[src/rtl/rvc_pkg.sv]
// Shared constants, FSM encoding and length decode for the RVC fetch aligner.
package rvc_pkg;

    localparam int HALFWORD_W = 16;
    localparam int BUF_DEPTH  = 3;

    typedef enum logic [1:0] {
        S_REQ   = 2'd0,
        S_WAIT  = 2'd1,
        S_STALE = 2'd2
    } fsm_t;

    // A halfword whose low two bits are not 2'b11 starts a compressed instruction.
    function automatic logic is_rvc(input logic [HALFWORD_W-1:0] hw);
        return hw[1:0] != 2'b11;
    endfunction

endpackage

[src/rtl/rvc_halfword_buffer.sv]
// Three-entry halfword shift buffer: pop 0..2 from the head, then append 0..2 behind what remains.
module rvc_halfword_buffer
    import rvc_pkg::*;
(
    input  logic                                clk,
    input  logic                                reset_n,
    input  logic                                clear,
    input  logic [1:0]                          pop_n,
    input  logic [1:0]                          push_n,
    input  logic [2*HALFWORD_W-1:0]             push_data,
    output logic [1:0][HALFWORD_W-1:0]          head,
    output logic [1:0]                          count
);

    logic [BUF_DEPTH-1:0][HALFWORD_W-1:0] entries, shifted, entries_nxt;
    logic [1:0] base;

    assign head = entries[1:0];
    assign base = count - pop_n;

    always_comb begin
        shifted     = entries >> (HALFWORD_W * int'(pop_n));
        entries_nxt = shifted;
        for (int i = 0; i < BUF_DEPTH; i++) begin
            if (push_n != 2'd0 && i == int'(base))
                entries_nxt[i] = push_data[HALFWORD_W-1:0];
            if (push_n == 2'd2 && i == int'(base) + 1)
                entries_nxt[i] = push_data[2*HALFWORD_W-1:HALFWORD_W];
        end
    end

    always_ff @(posedge clk) begin
        if (!reset_n) begin
            entries <= '0;
            count   <= 2'd0;
        end else if (clear) begin
            count   <= 2'd0;
        end else begin
            entries <= entries_nxt;
            count   <= base + push_n;
        end
    end

endmodule

[src/rtl/rvc_fetch_aligner.sv]
// Fetches aligned IMEM words and hands out 16/32-bit instructions with their PC.
// Optional statistics counters are enabled by defining RVC_ALIGNER_STATS_EN.
module rvc_fetch_aligner
    import rvc_pkg::*;
#(
    parameter int              XLEN         = 32,
    parameter logic [XLEN-1:0] RESET_VECTOR = '0
) (
    input  logic            clk,
    input  logic            reset_n,
    input  logic            redirect_valid,
    input  logic [XLEN-1:0] redirect_pc,
    output logic            fetch_req_valid,
    output logic [XLEN-1:0] fetch_req_addr,
    input  logic            fetch_req_ready,
    input  logic            fetch_resp_valid,
    input  logic [31:0]     fetch_resp_data,
    output logic            instr_valid,
    output logic [31:0]     instr_data,
    output logic [XLEN-1:0] instr_pc,
    output logic            instr_compressed,
    input  logic            instr_ready
`ifdef RVC_ALIGNER_STATS_EN
    ,
    output logic [31:0]     stat_c_count,
    output logic [31:0]     stat_i_count
`endif
);

    fsm_t state, state_nxt;
    logic [XLEN-1:0] fetch_pc, head_pc;
    logic            skip_lo;
    logic [1:0][HALFWORD_W-1:0] head;
    logic [1:0]      count, needed, pop_n, push_n, count_after_pop;
    logic            head_rvc, accept, req_fire, resp_take;
    logic [31:0]     push_data;

    assign head_rvc         = is_rvc(head[0]);
    assign needed           = head_rvc ? 2'd1 : 2'd2;
    assign instr_valid      = count >= needed;
    assign instr_data       = !instr_valid ? 32'h0 :
                              head_rvc     ? {16'h0, head[0]} : {head[1], head[0]};
    assign instr_compressed = instr_valid & head_rvc;
    assign instr_pc         = head_pc;

    assign accept          = instr_valid & instr_ready;
    assign pop_n           = accept ? needed : 2'd0;
    assign count_after_pop = count - pop_n;

    // Request only when a full word is guaranteed to fit after this cycle's pop.
    assign fetch_req_valid = reset_n && state == S_REQ && count_after_pop <= 2'd1;
    assign fetch_req_addr  = fetch_pc;
    assign req_fire        = fetch_req_valid & fetch_req_ready;

    assign resp_take = state == S_WAIT && fetch_resp_valid && !redirect_valid;
    assign push_n    = !resp_take ? 2'd0 : (skip_lo ? 2'd1 : 2'd2);
    assign push_data = skip_lo ? {16'h0, fetch_resp_data[31:16]} : fetch_resp_data;

    rvc_halfword_buffer u_buf (
        .clk       (clk),
        .reset_n   (reset_n),
        .clear     (redirect_valid),
        .pop_n     (pop_n),
        .push_n    (push_n),
        .push_data (push_data),
        .head      (head),
        .count     (count)
    );

    always_comb begin
        state_nxt = state;
        if (redirect_valid) begin
            // Any response still owed by IMEM belongs to the old stream.
            if (state == S_REQ) state_nxt = req_fire ? S_STALE : S_REQ;
            else                state_nxt = fetch_resp_valid ? S_REQ : S_STALE;
        end else begin
            case (state)
                S_REQ:           if (req_fire) state_nxt = S_WAIT;
                S_WAIT, S_STALE: if (fetch_resp_valid) state_nxt = S_REQ;
                default:         state_nxt = S_REQ;
            endcase
        end
    end

    always_ff @(posedge clk) begin
        if (!reset_n) begin
            state    <= S_REQ;
            fetch_pc <= RESET_VECTOR & ~XLEN'(3);
            skip_lo  <= RESET_VECTOR[1];
            head_pc  <= RESET_VECTOR & ~XLEN'(1);
        end else begin
            state <= state_nxt;
            if (redirect_valid) begin
                fetch_pc <= redirect_pc & ~XLEN'(3);
                skip_lo  <= redirect_pc[1];
                head_pc  <= redirect_pc & ~XLEN'(1);
            end else begin
                if (resp_take) begin
                    fetch_pc <= fetch_pc + XLEN'(4);
                    skip_lo  <= 1'b0;
                end
                if (accept)
                    head_pc <= head_pc + (head_rvc ? XLEN'(2) : XLEN'(4));
            end
        end
    end

`ifdef RVC_ALIGNER_STATS_EN
    always_ff @(posedge clk) begin
        if (!reset_n) begin
            stat_c_count <= 32'h0;
            stat_i_count <= 32'h0;
        end else if (accept) begin
            if (head_rvc && stat_c_count != 32'hffff_ffff)
                stat_c_count <= stat_c_count + 32'h1;
            if (!head_rvc && stat_i_count != 32'hffff_ffff)
                stat_i_count <= stat_i_count + 32'h1;
        end
    end
`endif

    a_resp_in_flight: assert property (@(posedge clk) disable iff (!reset_n)
        fetch_resp_valid |-> state != S_REQ);

endmodule

[config.mk]
export PLATFORM = asap7
export DESIGN_NAME = rvc_fetch_aligner
export DESIGN_NICKNAME = d
export VERILOG_FILES = /design/src/rtl/rvc_pkg.sv /design/src/rtl/rvc_halfword_buffer.sv /design/src/rtl/rvc_fetch_aligner.sv
export SDC_FILE = /design/constraint.sdc
export NUM_CORES = 1
export LEC_CHECK = 0
export ABC_AREA = 1
export ABC_CLOCK_PERIOD_IN_PS = 1920
export BUFFER_PORTS_ARGS = -buffer_cell BUFx4_ASAP7_75t_R
export CORE_MARGIN = 2.5
export CORE_UTILIZATION = 55
export CORNER = WC
export DETAILED_ROUTE_END_ITERATION = 16
export GPL_TIMING_DRIVEN = 0
export HOLD_SLACK_MARGIN = 12.0
export PLACE_DENSITY_LB_ADDON = 0.2
export SYNTH_ARGS = -nofsm -noshare
export SYNTH_HDL_FRONTEND = slang
export SYNTH_HIERARCHICAL = 1
export SYNTH_MINIMUM_KEEP_SIZE = 0
export SYNTH_SLANG_ARGS = --single-unit
[constraint.sdc]
# times in ps, capacitances in fF
create_clock -name clk -period 1920 [get_ports clk]
set_input_delay 192 -clock clk [delete_from_list [all_inputs] [get_ports clk]]
set_output_delay 192 -clock clk [all_outputs]
set_load 2 [all_outputs]
==> flow_summary.ini, run 1 <==
[yosys]
synth_area_um2 = 148
dominantRegCellSynth = DFFHQNx1_ASAP7_75t_R
most_area_consuming_cells_after_synthesis = DFFHQNx1_ASAP7_75t_R (22%), AOI21x1_ASAP7_75t_R (9.5%), NAND2x1_ASAP7_75t_R (8.0%), AO21x1_ASAP7_75t_R (7.8%), OAI21x1_ASAP7_75t_R (7.8%)
synth.distinct_cells = 33
ys.warnings.count = 33
ys_async_sr_fraction_pct = 0
netlist.area_leader.share_pct = 22.5
part_of_the_yosys_area_used_for_sequential_elements_pct = 22.5
syn_avg_cell_area_um2 = 0.112
netlist_instances = 1326
synth_largest_area_cell = DFFHQNx1_ASAP7_75t_R
postSynthRegisterBits = 114

[setup_path]
critical_path.n_buffers_inverters = 7
critical-path-max-stage-delay_ps = 82
critPathTopFamily = buffers and inverters
highest_delay_cell_along_the_critical_path = DFFHQNx1_ASAP7_75t_R
worst-path-max-fanout = 10
worst_ep_required_time_ps = 2022
critical_path.endpoint_type = register
cp_cell_sequence = BUFx6f -> INVx2 -> BUFx2 -> INVx1 -> NAND2x2 -> NAND2x2 -> NOR2x1 -> NAND2x1 -> INVx1 -> AOI21x1 -> OAI21x1 -> OAI21x1 -> BUFx3 -> BUFx12f -> NAND3x1 -> NOR2x1 -> NOR2x2
worst-endpoint-arrival_ps = 971
worst_setup_path_start_kind = register
critPathKind = register to register

[clocking]
cts-root-buf = BUFx4_ASAP7_75t_R
cts_buffers = 17
worstSkewPairLatency_ps = 125
cts-htree-levels = 4
cts_repair_resize_count = 0
cts-root-to-sink-buffers = 2
tritoncts_clock_tree = built
cts_setup_buffers = 0
holdBufCountCts = 0
cts_num_sinks = 114
clk_transition_reported_paths_ps = 23

[floorplan]
initial_core_util_pct = 56.9
die_span_y_um = 21.4
placeableCoreArea_um2 = 260
die_area_um2 = 458
rows = 59
pin_count = 169
dieWidth_um = 21.4

[timing]
max_freq_mhz = 1150
tightestPinTransition_ps = 171
rsz0062_at_grt = no
hold-worst-slack_ps = 97.1
setup_viol_count_final = 0
finalHoldViolations = 0
finalCritPeriodShare_pct = 45.3
maxSlewViolCount = 0
finalSetupTns_ps = 0
slew_headroom_pct = 46.4
post-route-min-period_ps = 869
clock-skew-final_ps = 9.09

[placement]
gpl.final_weighted_congestion = 0.622
place.detailed.hpwl_um = 3450
io_buf_count = 164

[layout]
layout-area-overhead-vs-synth_pct = 18.6
num-nets-final = 1581
share_of_final_layout_standard_cells_stronger_than_drive_strength_1_pct = 32.7
insertedDiodeCount = 0

[power_and_ir_drop]
ir_worst_vdd_v = 0.000627
pwr-share-seq_pct = 34.2
netSwitchingPower_uw = 46.6
switching_share_pct = 26.2
power.share.combinational_pct = 18.0
p_int_uw = 129
power_density_mw_per_mm2 = 1020
power_frac_clock_pct = 47.9
power.leakage_uw = 2.47

[job]
max_cap_violations = 0

[global_route]
global_route_wire_length_before_repair_um = 6270
overall_global_routing_usage_pct = 10.9
gr-total-overflow = 0
vias_in_the_first_global_route = 11205
grt_max_degree = 17

[detailed_routing]
m4_length_um = 562
wl_um = 4230
drt_drc_violations_left = 0
route.detailed.vias_per_inst = 7.37
wl_per_cell_um = 2.58
antenna_violating_nets_post_route = 0
detail_route.first_pass.iterations = 4
first_iter_violations = 241
m3_routed_wl_um = 2170
route.layer.m2.wl_um = 1310
via_count = 12100

[worst_hold_path]
worstHoldPathType = register to register

[status]
run_status = finished, final reports clean
-- placed cells by master, fill, tap and decap left out, drive strengths merged --
| cell | Yosys | routed |
|---|---|---|
| CKINVDC | 0 | 1 |
| AO21 | 132 | 132 |
| DFFHQN | 114 | 114 |
| AOI22 | 1 | 1 |
| AOI211 | 29 | 29 |
| OAI21 | 99 | 99 |
| INV | 155 | 161 |
| OR3 | 22 | 22 |
| AND2 | 113 | 113 |
| NOR2 | 130 | 130 |
| BUF | 111 | 300 |
| AOI21 | 120 | 120 |
| NAND2 | 142 | 142 |
| TIELO | 1 | 3 |
| AND4 | 10 | 10 |
| XOR2 | 10 | 10 |
| NAND3 | 54 | 54 |
| AO22 | 1 | 1 |
| AND3 | 38 | 38 |
| XNOR2 | 2 | 2 |
| NOR3 | 6 | 6 |
| OA21 | 36 | 36 |
-- worst paths after layout --
path	startpoint	end	slack [ps]	cells past startpoint
setup / recovery	u_buf/count[1]	u_buf/head[24]	1051	17
hold / removal	u_buf/entries[35]	u_buf/entries[35]	97	2
setup reg to reg	u_buf/count[1]	u_buf/head[24]	1051	17
hold reg to reg	u_buf/entries[35]	u_buf/entries[35]	97	2
-- state kept, by name (all words and copies together) (netlist names) --
| register | flops |
|---|---|
| state | 2 |
| skip_lo | 1 |
| fetch_req_addr | 30 |
| u_buf/entries | 16 |
| u_buf/head | 32 |
| u_buf/count | 2 |
| instr_pc | 31 |
-- worst reg2reg max path: cells and delay by family (launching register included) --
family | cells | stage delay (ps)
buf+inv | 7 | 334
simple gates | 7 | 293
compound gates | 3 | 139
flops | 1 | 82
-- metrics by stage --
step	cell area [um2]	worst slack [ps]	utilization (%)	std cells	power, uW
after global placement	168	1001	64.7	1610	94.2
after CTS	175	1062	67.5	1642	178
after detailed placement	168	996	64.7	1610	94.4
after global routing	175	1020	67.5	1642	181
after floorplan	148	1146	-	1328	84.1
final	175	1051	67.5	1642	178
-- per-layer routing --
metal  share of wire (%)  GRT usage, %
M2                    31          20.5
M3                    51          24.0
M4                    13          5.05
M5                   4.4          3.01
M6                     0             0
M7                     0             0
-- power groups by stage --
stage | clock network [uW] | registers [uW] | logic [uW]
global placement | 0 | 62.6 | 31.7
detailed placement | 0 | 62.6 | 31.8
global route | 87.2 | 61.0 | 33.2
floorplan | 0 | 62.2 | 21.9
CTS | 85.4 | 60.8 | 32.0
finish | 85.3 | 60.8 | 32.0
-- final cells by class --
class	instances	area, um2
Multi-Input combinational cell	945	98.9
Inverter	155	6.98
Tap cell	118	3.44
Sequential cell	114	33.2
Clock inverter	7	0.919
Fill cell	1504	84.4
Clock buffer	25	6.31
Buffer	111	8.73
Tie cell	3	0.131
Timing Repair Buffer	164	16.7
-- cell usage after synthesis (2+ instances only) --
| master | instances |
|---|---|
| AO21x1_ASAP7_75t_R | 132 |
| XOR2x2_ASAP7_75t_R | 10 |
| BUFx2_ASAP7_75t_R | 99 |
| BUFx6f_ASAP7_75t_R | 4 |
| NAND2x1_ASAP7_75t_R | 136 |
| OR3x1_ASAP7_75t_R | 22 |
| NAND2x2_ASAP7_75t_R | 6 |
| AND3x1_ASAP7_75t_R | 38 |
| NAND3x1_ASAP7_75t_R | 53 |
| AND4x1_ASAP7_75t_R | 10 |
| DFFHQNx1_ASAP7_75t_R | 114 |
| NOR2x2_ASAP7_75t_R | 12 |
| AOI21x1_ASAP7_75t_R | 120 |
| NOR3x1_ASAP7_75t_R | 6 |
| BUFx3_ASAP7_75t_R | 5 |
| OA21x2_ASAP7_75t_R | 36 |
| INVx1_ASAP7_75t_R | 143 |
| OAI21x1_ASAP7_75t_R | 99 |
| NOR2x1_ASAP7_75t_R | 118 |
| INVx3_ASAP7_75t_R | 2 |
| INVx2_ASAP7_75t_R | 10 |
| AOI211x1_ASAP7_75t_R | 29 |
| AND2x2_ASAP7_75t_R | 112 |
-- cell families (layout without fill, tap and decap cells) --
logic type / Yosys count / after routing / share of synthesized area, %
AO/OA/AOI/OAI: 418 / 418 / 31.2
XOR/XNOR: 12 / 12 / 1.31
buffers and inverters: 266 / 462 / 10.6
flip-flops: 114 / 114 / 22.5
other: 1 / 3 / 0.0296
AND/OR/NAND/NOR: 515 / 515 / 34.4
Note: power is estimated with default switching activity, not from simulation.
==> run 2: changes to the inputs <==
--- a/config.mk
+++ b/config.mk
@@ -5,8 +5,8 @@
 export SDC_FILE = /design/constraint.sdc
 export NUM_CORES = 1
 export LEC_CHECK = 0
-export ABC_AREA = 1
-export ABC_CLOCK_PERIOD_IN_PS = 1920
+export ABC_AREA = 0
+export ABC_CLOCK_PERIOD_IN_PS = 805
 export BUFFER_PORTS_ARGS = -buffer_cell BUFx4_ASAP7_75t_R
 export CORE_MARGIN = 2.5
 export CORE_UTILIZATION = 55
==> constraint.sdc (replaced) <==
# times in ps, capacitances in fF
create_clock -name clk -period 805 [get_ports clk]
set_input_delay 80.5 -clock clk [delete_from_list [all_inputs] [get_ports clk]]
set_output_delay 80.5 -clock clk [all_outputs]
set_load 2 [all_outputs]
==> flow_summary.ini, run 2 <==
[timing]
timing.final.ws_setup_ps = 65.7
post-route-min-period_ps = 739
finalCritPeriodShare_pct = 91.8
slew_headroom_pct = 59.9
hold-worst-slack_ps = 21.0
clock-skew-final_ps = 8.33
max_freq_mhz = 1350
setup_viol_count_final = 0
finalHoldViolations = 0
rsz0062_at_grt = no
tightestPinTransition_ps = 128
finalSetupTns_ps = 0
maxSlewViolCount = 0

[power_and_ir_drop]
ir_worst_vdd_v = 0.00120
netSwitchingPower_uw = 92.0
switching_share_pct = 24.2
power.leakage_uw = 2.43
power_density_mw_per_mm2 = 2450
pwr-share-seq_pct = 37.9
p_int_uw = 285
power.share.combinational_pct = 16.8
power_frac_clock_pct = 45.3

[layout]
layout.cells.most_common_list = BUFx4_ASAP7_75t_R (164), AND2x2_ASAP7_75t_R (131), INVx1_ASAP7_75t_R (129)
share_of_final_layout_standard_cells_stronger_than_drive_strength_1_pct = 48.8
layout-area-overhead-vs-synth_pct = 20.1
final_common_cell = BUFx4_ASAP7_75t_R
largest_register_ff_count = 32
num-fill-cells = 1293
num-nets-final = 1386
insertedDiodeCount = 0

[global_route]
grt_max_degree = 17
global_route_wire_length_before_repair_um = 5520
vias_in_the_first_global_route = 10019
overall_global_routing_usage_pct = 10.5
gr-total-overflow = 0

[yosys]
synth_compound_area_share_pct = 25.1
synth_simple_gate_area_share_pct = 29.9
dominantRegCellSynth = DFFHQNx1_ASAP7_75t_R
netlist.area_leader.share_pct = 25.8
syn_avg_cell_area_um2 = 0.114
synth_area_um2 = 129
netlist_top_cells_count = AND2x2_ASAP7_75t_R (131), INVx1_ASAP7_75t_R (129), BUFx2_ASAP7_75t_R (115)
synth_largest_area_cell = DFFHQNx1_ASAP7_75t_R
synth.distinct_cells = 46
ys.warnings.count = 33
netlist_instances = 1131
ys_async_sr_fraction_pct = 0
synthMostInstantiatedCell = AND2x2_ASAP7_75t_R
part_of_the_yosys_area_used_for_sequential_elements_pct = 25.8
synthAdderAreaFrac_pct = 0
postSynthRegisterBits = 114
xor_xnor_cell_area_share_of_the_yosys_netlist_pct = 2.91
most_area_consuming_cells_after_synthesis = DFFHQNx1_ASAP7_75t_R (26%), AND2x2_ASAP7_75t_R (8.9%), BUFx2_ASAP7_75t_R (6.5%), AO221x1_ASAP7_75t_R (5.0%), INVx1_ASAP7_75t_R (4.4%)
main_combinational_cell_family_by_area_after_synthesis = simple AND/OR/NAND/NOR gates

[floorplan]
rows = 55
die_area_um2 = 413
die_span_y_um = 20.3
placeableCoreArea_um2 = 226
pin_count = 169
initial_core_util_pct = 57.0
dieWidth_um = 20.3

[detailed_routing]
drt_drc_violations_left = 0
wl_um = 3700
detail_route.first_pass.iterations = 6
wl_per_cell_um = 2.57
route.detailed.vias_per_inst = 7.80
first_iter_violations = 308
via_count = 11223
antenna_violating_nets_post_route = 0

[setup_path]
critical_path.endpoint_type = register
critPathKind = register to register
worst_ep_required_time_ps = 907
cp_cell_sequence = BUFx2 -> OR3x1 -> BUFx2 -> OR3x1 -> INVx1 -> OR2x2 -> BUFx3 -> AND3x1 -> BUFx3 -> AND2x2 -> AO21x1 -> OA211x2 -> BUFx6f
critPathTopFamily = simple AND/OR/NAND/NOR gates
highest_delay_cell_along_the_critical_path = OR3x1_ASAP7_75t_R
critical_path.n_buffers_inverters = 6
worst_setup_path_start_kind = register
critical-path-max-stage-delay_ps = 84
worst-path-max-fanout = 10
worst-endpoint-arrival_ps = 841

[clocking]
tritoncts_clock_tree = built
cts_buffers = 17
cts-root-buf = BUFx4_ASAP7_75t_R
cts_num_sinks = 114
clk_transition_reported_paths_ps = 22
cts_repair_resize_count = 0
cts-htree-levels = 4
holdBufCountCts = 1
worstSkewPairLatency_ps = 124
cts-root-to-sink-buffers = 2
cts_setup_buffers = 0

[placement]
gpl.final_weighted_congestion = 0.591
io_buf_count = 163
place.detailed.hpwl_um = 2990
pre_cts_ws_ps = 60.0

[job]
max_cap_violations = 0

[worst_hold_path]
worstHoldPathType = input pin to register

[status]
run_status = finished, final reports clean
==> run 2: kinds of logic after synthesis <==
kind of cell | Yosys count
compound gates | 273
xor+xnor | 23
buf+inv | 305
flops | 114
other cells | 1
simple gates | 415
==> run 2: metal layers <==
layer	track usage (%)	wire length (um)	part of all wire, %
M6	0	0	0
M5	2.83	149	4.0
M7	0	0	0
M4	4.40	590	16
M2	22.7	1240	33
M3	21.0	1720	47
==> run 2: final cells by class <==
type	instances	area, um2	share of cell area [%]
Multi-Input combinational cell	711	74.7	48.2
Tie cell	3	0.131	0.0847
Clock buffer	29	5.67	3.66
Inverter	131	5.76	3.72
Sequential cell	114	33.2	21.5
Timing Repair Buffer	164	16.7	10.8
Buffer	174	15.2	9.84
Tap cell	110	3.21	2.07
Clock inverter	3	0.248	0.160
==> run 2: worst paths after layout <==
kind | startpoint | to | slack [ps] | depth (start not counted)
setup / recovery | state[0] | u_buf/head[10] | 66 | 13
hold / removal | redirect_pc[25] | instr_pc[25] | 21 | 3
setup reg to reg | state[0] | u_buf/head[10] | 66 | 13
hold reg to reg | fetch_req_addr[29] | fetch_req_addr[29] | 99 | 1
==> run 2: through the flow <==
step | power (uW) | utilization, % | instances | cell area, um2
6_report | 380 | 68.5 | 1439 | 155
4_1_cts | 380 | 68.5 | 1439 | 155
2_1_floorplan | 188 | - | 1133 | 129
3_3_place_gp | 211 | 65.8 | 1406 | 149
3_5_place_dp | 211 | 65.8 | 1406 | 149
5_1_grt | 388 | 68.5 | 1439 | 155
==> run 2: tightest hold or removal path: cells and delay by family <==
| kind | cells | cell delay, ps |
|---|---|---|
| buf+inv | 1 | 37 |
| compound gates | 2 | 44 |
==> run 2: power by group through the flow <==
| stage | Combinational (uW) | Sequential (uW) | Clock [uW] |
|---|---|---|---|
| 2_1_floorplan | 40.9 | 147 | 0 |
| 3_3_place_gp | 62.8 | 148 | 0 |
| 3_5_place_dp | 63.2 | 148 | 0 |
| 4_1_cts | 63.5 | 144 | 173 |
| 5_1_grt | 66.3 | 144 | 178 |
| 6_report | 63.7 | 144 | 172 |
==> run 3: changes to the inputs <==
--- a/config.mk
+++ b/config.mk
@@ -7,11 +7,11 @@
 export LEC_CHECK = 0
 export ABC_AREA = 0
 export ABC_CLOCK_PERIOD_IN_PS = 805
-export BUFFER_PORTS_ARGS = -buffer_cell BUFx4_ASAP7_75t_R
 export CORE_MARGIN = 2.5
 export CORE_UTILIZATION = 55
 export CORNER = WC
 export DETAILED_ROUTE_END_ITERATION = 16
+export DONT_BUFFER_PORTS = 1
 export GPL_TIMING_DRIVEN = 0
 export HOLD_SLACK_MARGIN = 12.0
 export PLACE_DENSITY_LB_ADDON = 0.2
==> flow_summary.ini, run 3 (synthesis gave the netlist of run 2 again) <==
[timing]
timing.final.ws_setup_ps = 69.6
rsz0062_at_grt = no
post-route-min-period_ps = 735
tightestPinTransition_ps = 126
max_freq_mhz = 1360
slew_headroom_pct = 60.7
finalCritPeriodShare_pct = 91.4
setup_viol_count_final = 0
finalHoldViolations = 0
clock-skew-final_ps = 9.19
maxSlewViolCount = 0
finalSetupTns_ps = 0

[detailed_routing]
first_iter_violations = 402
wl_per_cell_um = 2.78
detail_route.first_pass.iterations = 6
via_count = 10824
wl_um = 3670
route.detailed.vias_per_inst = 8.21
drt_drc_violations_left = 0
antenna_violating_nets_post_route = 0

[setup_path]
critPathTopFamily = simple AND/OR/NAND/NOR gates
worst_ep_required_time_ps = 907
critPathKind = register to register
worst_setup_path_start_kind = register
critical_path.endpoint_type = register
critical_path.n_buffers_inverters = 6
cp_cell_sequence = BUFx2 -> OR3x1 -> BUFx2 -> OR3x1 -> INVx1 -> OR2x2 -> BUFx3 -> AND3x1 -> BUFx3 -> AND2x2 -> AO21x1 -> OA211x2 -> BUFx6f
highest_delay_cell_along_the_critical_path = OR3x1_ASAP7_75t_R
critical-path-max-stage-delay_ps = 85
worst-endpoint-arrival_ps = 838
worst-path-max-fanout = 10

[clocking]
cts-root-to-sink-buffers = 2
cts-htree-levels = 4
cts_num_sinks = 114
cts-root-buf = BUFx4_ASAP7_75t_R
worstSkewPairLatency_ps = 125
cts_setup_buffers = 0
cts_buffers = 17
tritoncts_clock_tree = built
clk_transition_reported_paths_ps = 23

[power_and_ir_drop]
ir_worst_vdd_v = 0.00125
power_density_mw_per_mm2 = 2630
power.leakage_uw = 2.05

[status]
run_status = finished, final reports clean

[global_route]
grt_max_degree = 17
global_route_wire_length_before_repair_um = 5390
vias_in_the_first_global_route = 9400
overall_global_routing_usage_pct = 10.4
gr-total-overflow = 0

[floorplan]
rows = 55
pin_count = 169
placeableCoreArea_um2 = 226
initial_core_util_pct = 57.0
die_area_um2 = 413
dieWidth_um = 20.3
die_span_y_um = 20.3

[placement]
io_buf_count = 0
pre_cts_ws_ps = 58.6
place.detailed.hpwl_um = 2910
numPlacedInstances = 1243
gpl.final_weighted_congestion = 0.593

[layout]
register_area_um2 = 33.2
layout.cells.most_common_list = BUFx2_ASAP7_75t_R (158), AND2x2_ASAP7_75t_R (131), INVx1_ASAP7_75t_R (129)
num-nets-final = 1265
final_common_cell = BUFx2_ASAP7_75t_R
share_of_final_layout_standard_cells_stronger_than_drive_strength_1_pct = 43.7
num-fill-cells = 1250
layout-area-overhead-vs-synth_pct = 9.89
multi_input_area_um2 = 74.7
largest_register_ff_count = 32
insertedDiodeCount = 0
final_cell_count_no_fill = 1318

[worst_hold_path]
worstHoldPathType = input pin to register

[job]
max_cap_violations = 0
[run 3: changes by cell type in the layout (fill, tap and decap cells not counted), sizes merged]
cell,previous run,this run
BUF,367,240
CKINVDC,0,1
INV,134,139
[run 3: final cells by class]
class | instances | area share (%)
Timing Repair Buffer | 43 | 2.21
Tap cell | 110 | 2.26
Clock buffer | 23 | 3.67
Sequential cell | 114 | 23.5
Tie cell | 3 | 0.0926
Clock inverter | 9 | 0.792
Multi-Input combinational cell | 711 | 52.7
Inverter | 131 | 4.06
Buffer | 174 | 10.8
[run 3: routing by layer]
| layer | global-route usage (%) | wire length (um) | part of all wire [%] |
|---|---|---|---|
| M7 | 0 | 0 | 0 |
| M2 | 23.0 | 1250 | 34 |
| M4 | 4.66 | 604 | 16 |
| M3 | 20.0 | 1650 | 45 |
| M6 | 0 | 0 | 0 |
| M5 | 3.04 | 159 | 4.3 |
[run 3: worst register-to-register path, stage delays in order (launching register included)]
cell                  delay (ps)
DFFHQNx1_ASAP7_75t_R          73
BUFx2_ASAP7_75t_R             52
OR3x1_ASAP7_75t_R             86
BUFx2_ASAP7_75t_R             75
OR3x1_ASAP7_75t_R             53
INVx1_ASAP7_75t_R             41
OR2x2_ASAP7_75t_R             45
BUFx3_ASAP7_75t_R             37
AND3x1_ASAP7_75t_R            72
BUFx3_ASAP7_75t_R             56
AND2x2_ASAP7_75t_R            37
AO21x1_ASAP7_75t_R            24
OA211x2_ASAP7_75t_R           40
BUFx6f_ASAP7_75t_R            23
[run 3: through the flow]
stage               power [uW]  utilization, %  hold WS, ps  cell area (um2)
floorplan                  188               -         91.4              129
finish                     373            62.7         16.5              142
global route               382            62.7         12.1              142
detailed placement         196            58.5         97.8              132
CTS                        373            62.4         12.3              141
global placement           196            58.5         96.3              132
[run 3: where the power goes]
group / leakage (uW) / total, uW / internal, uW / switching [uW]
logic: 1.62 / 51.7 / 23.1 / 27.0
registers: 0.301 / 144 / 138 / 5.60
clock network: 0.125 / 178 / 113 / 64.5
[run 3: path summary, 6_finish.rpt]
kind                       from                 end  slack [ps]  cells past startpoint
min              redirect_pc[6]   fetch_req_addr[6]          17                      4
min reg2reg  fetch_req_addr[29]  fetch_req_addr[29]          97                      1
max                    state[0]       u_buf/head[8]          70                     13
max reg2reg            state[0]       u_buf/head[8]          70                     13
[run 3: timing repair]
item / 4_1_cts / 5_1_grt
hold buffers: 36 / 7
resized for setup: 0 / 0
setup endpoints to repair: 0 / 0
endpoints found under the hold margin: 38 / 7
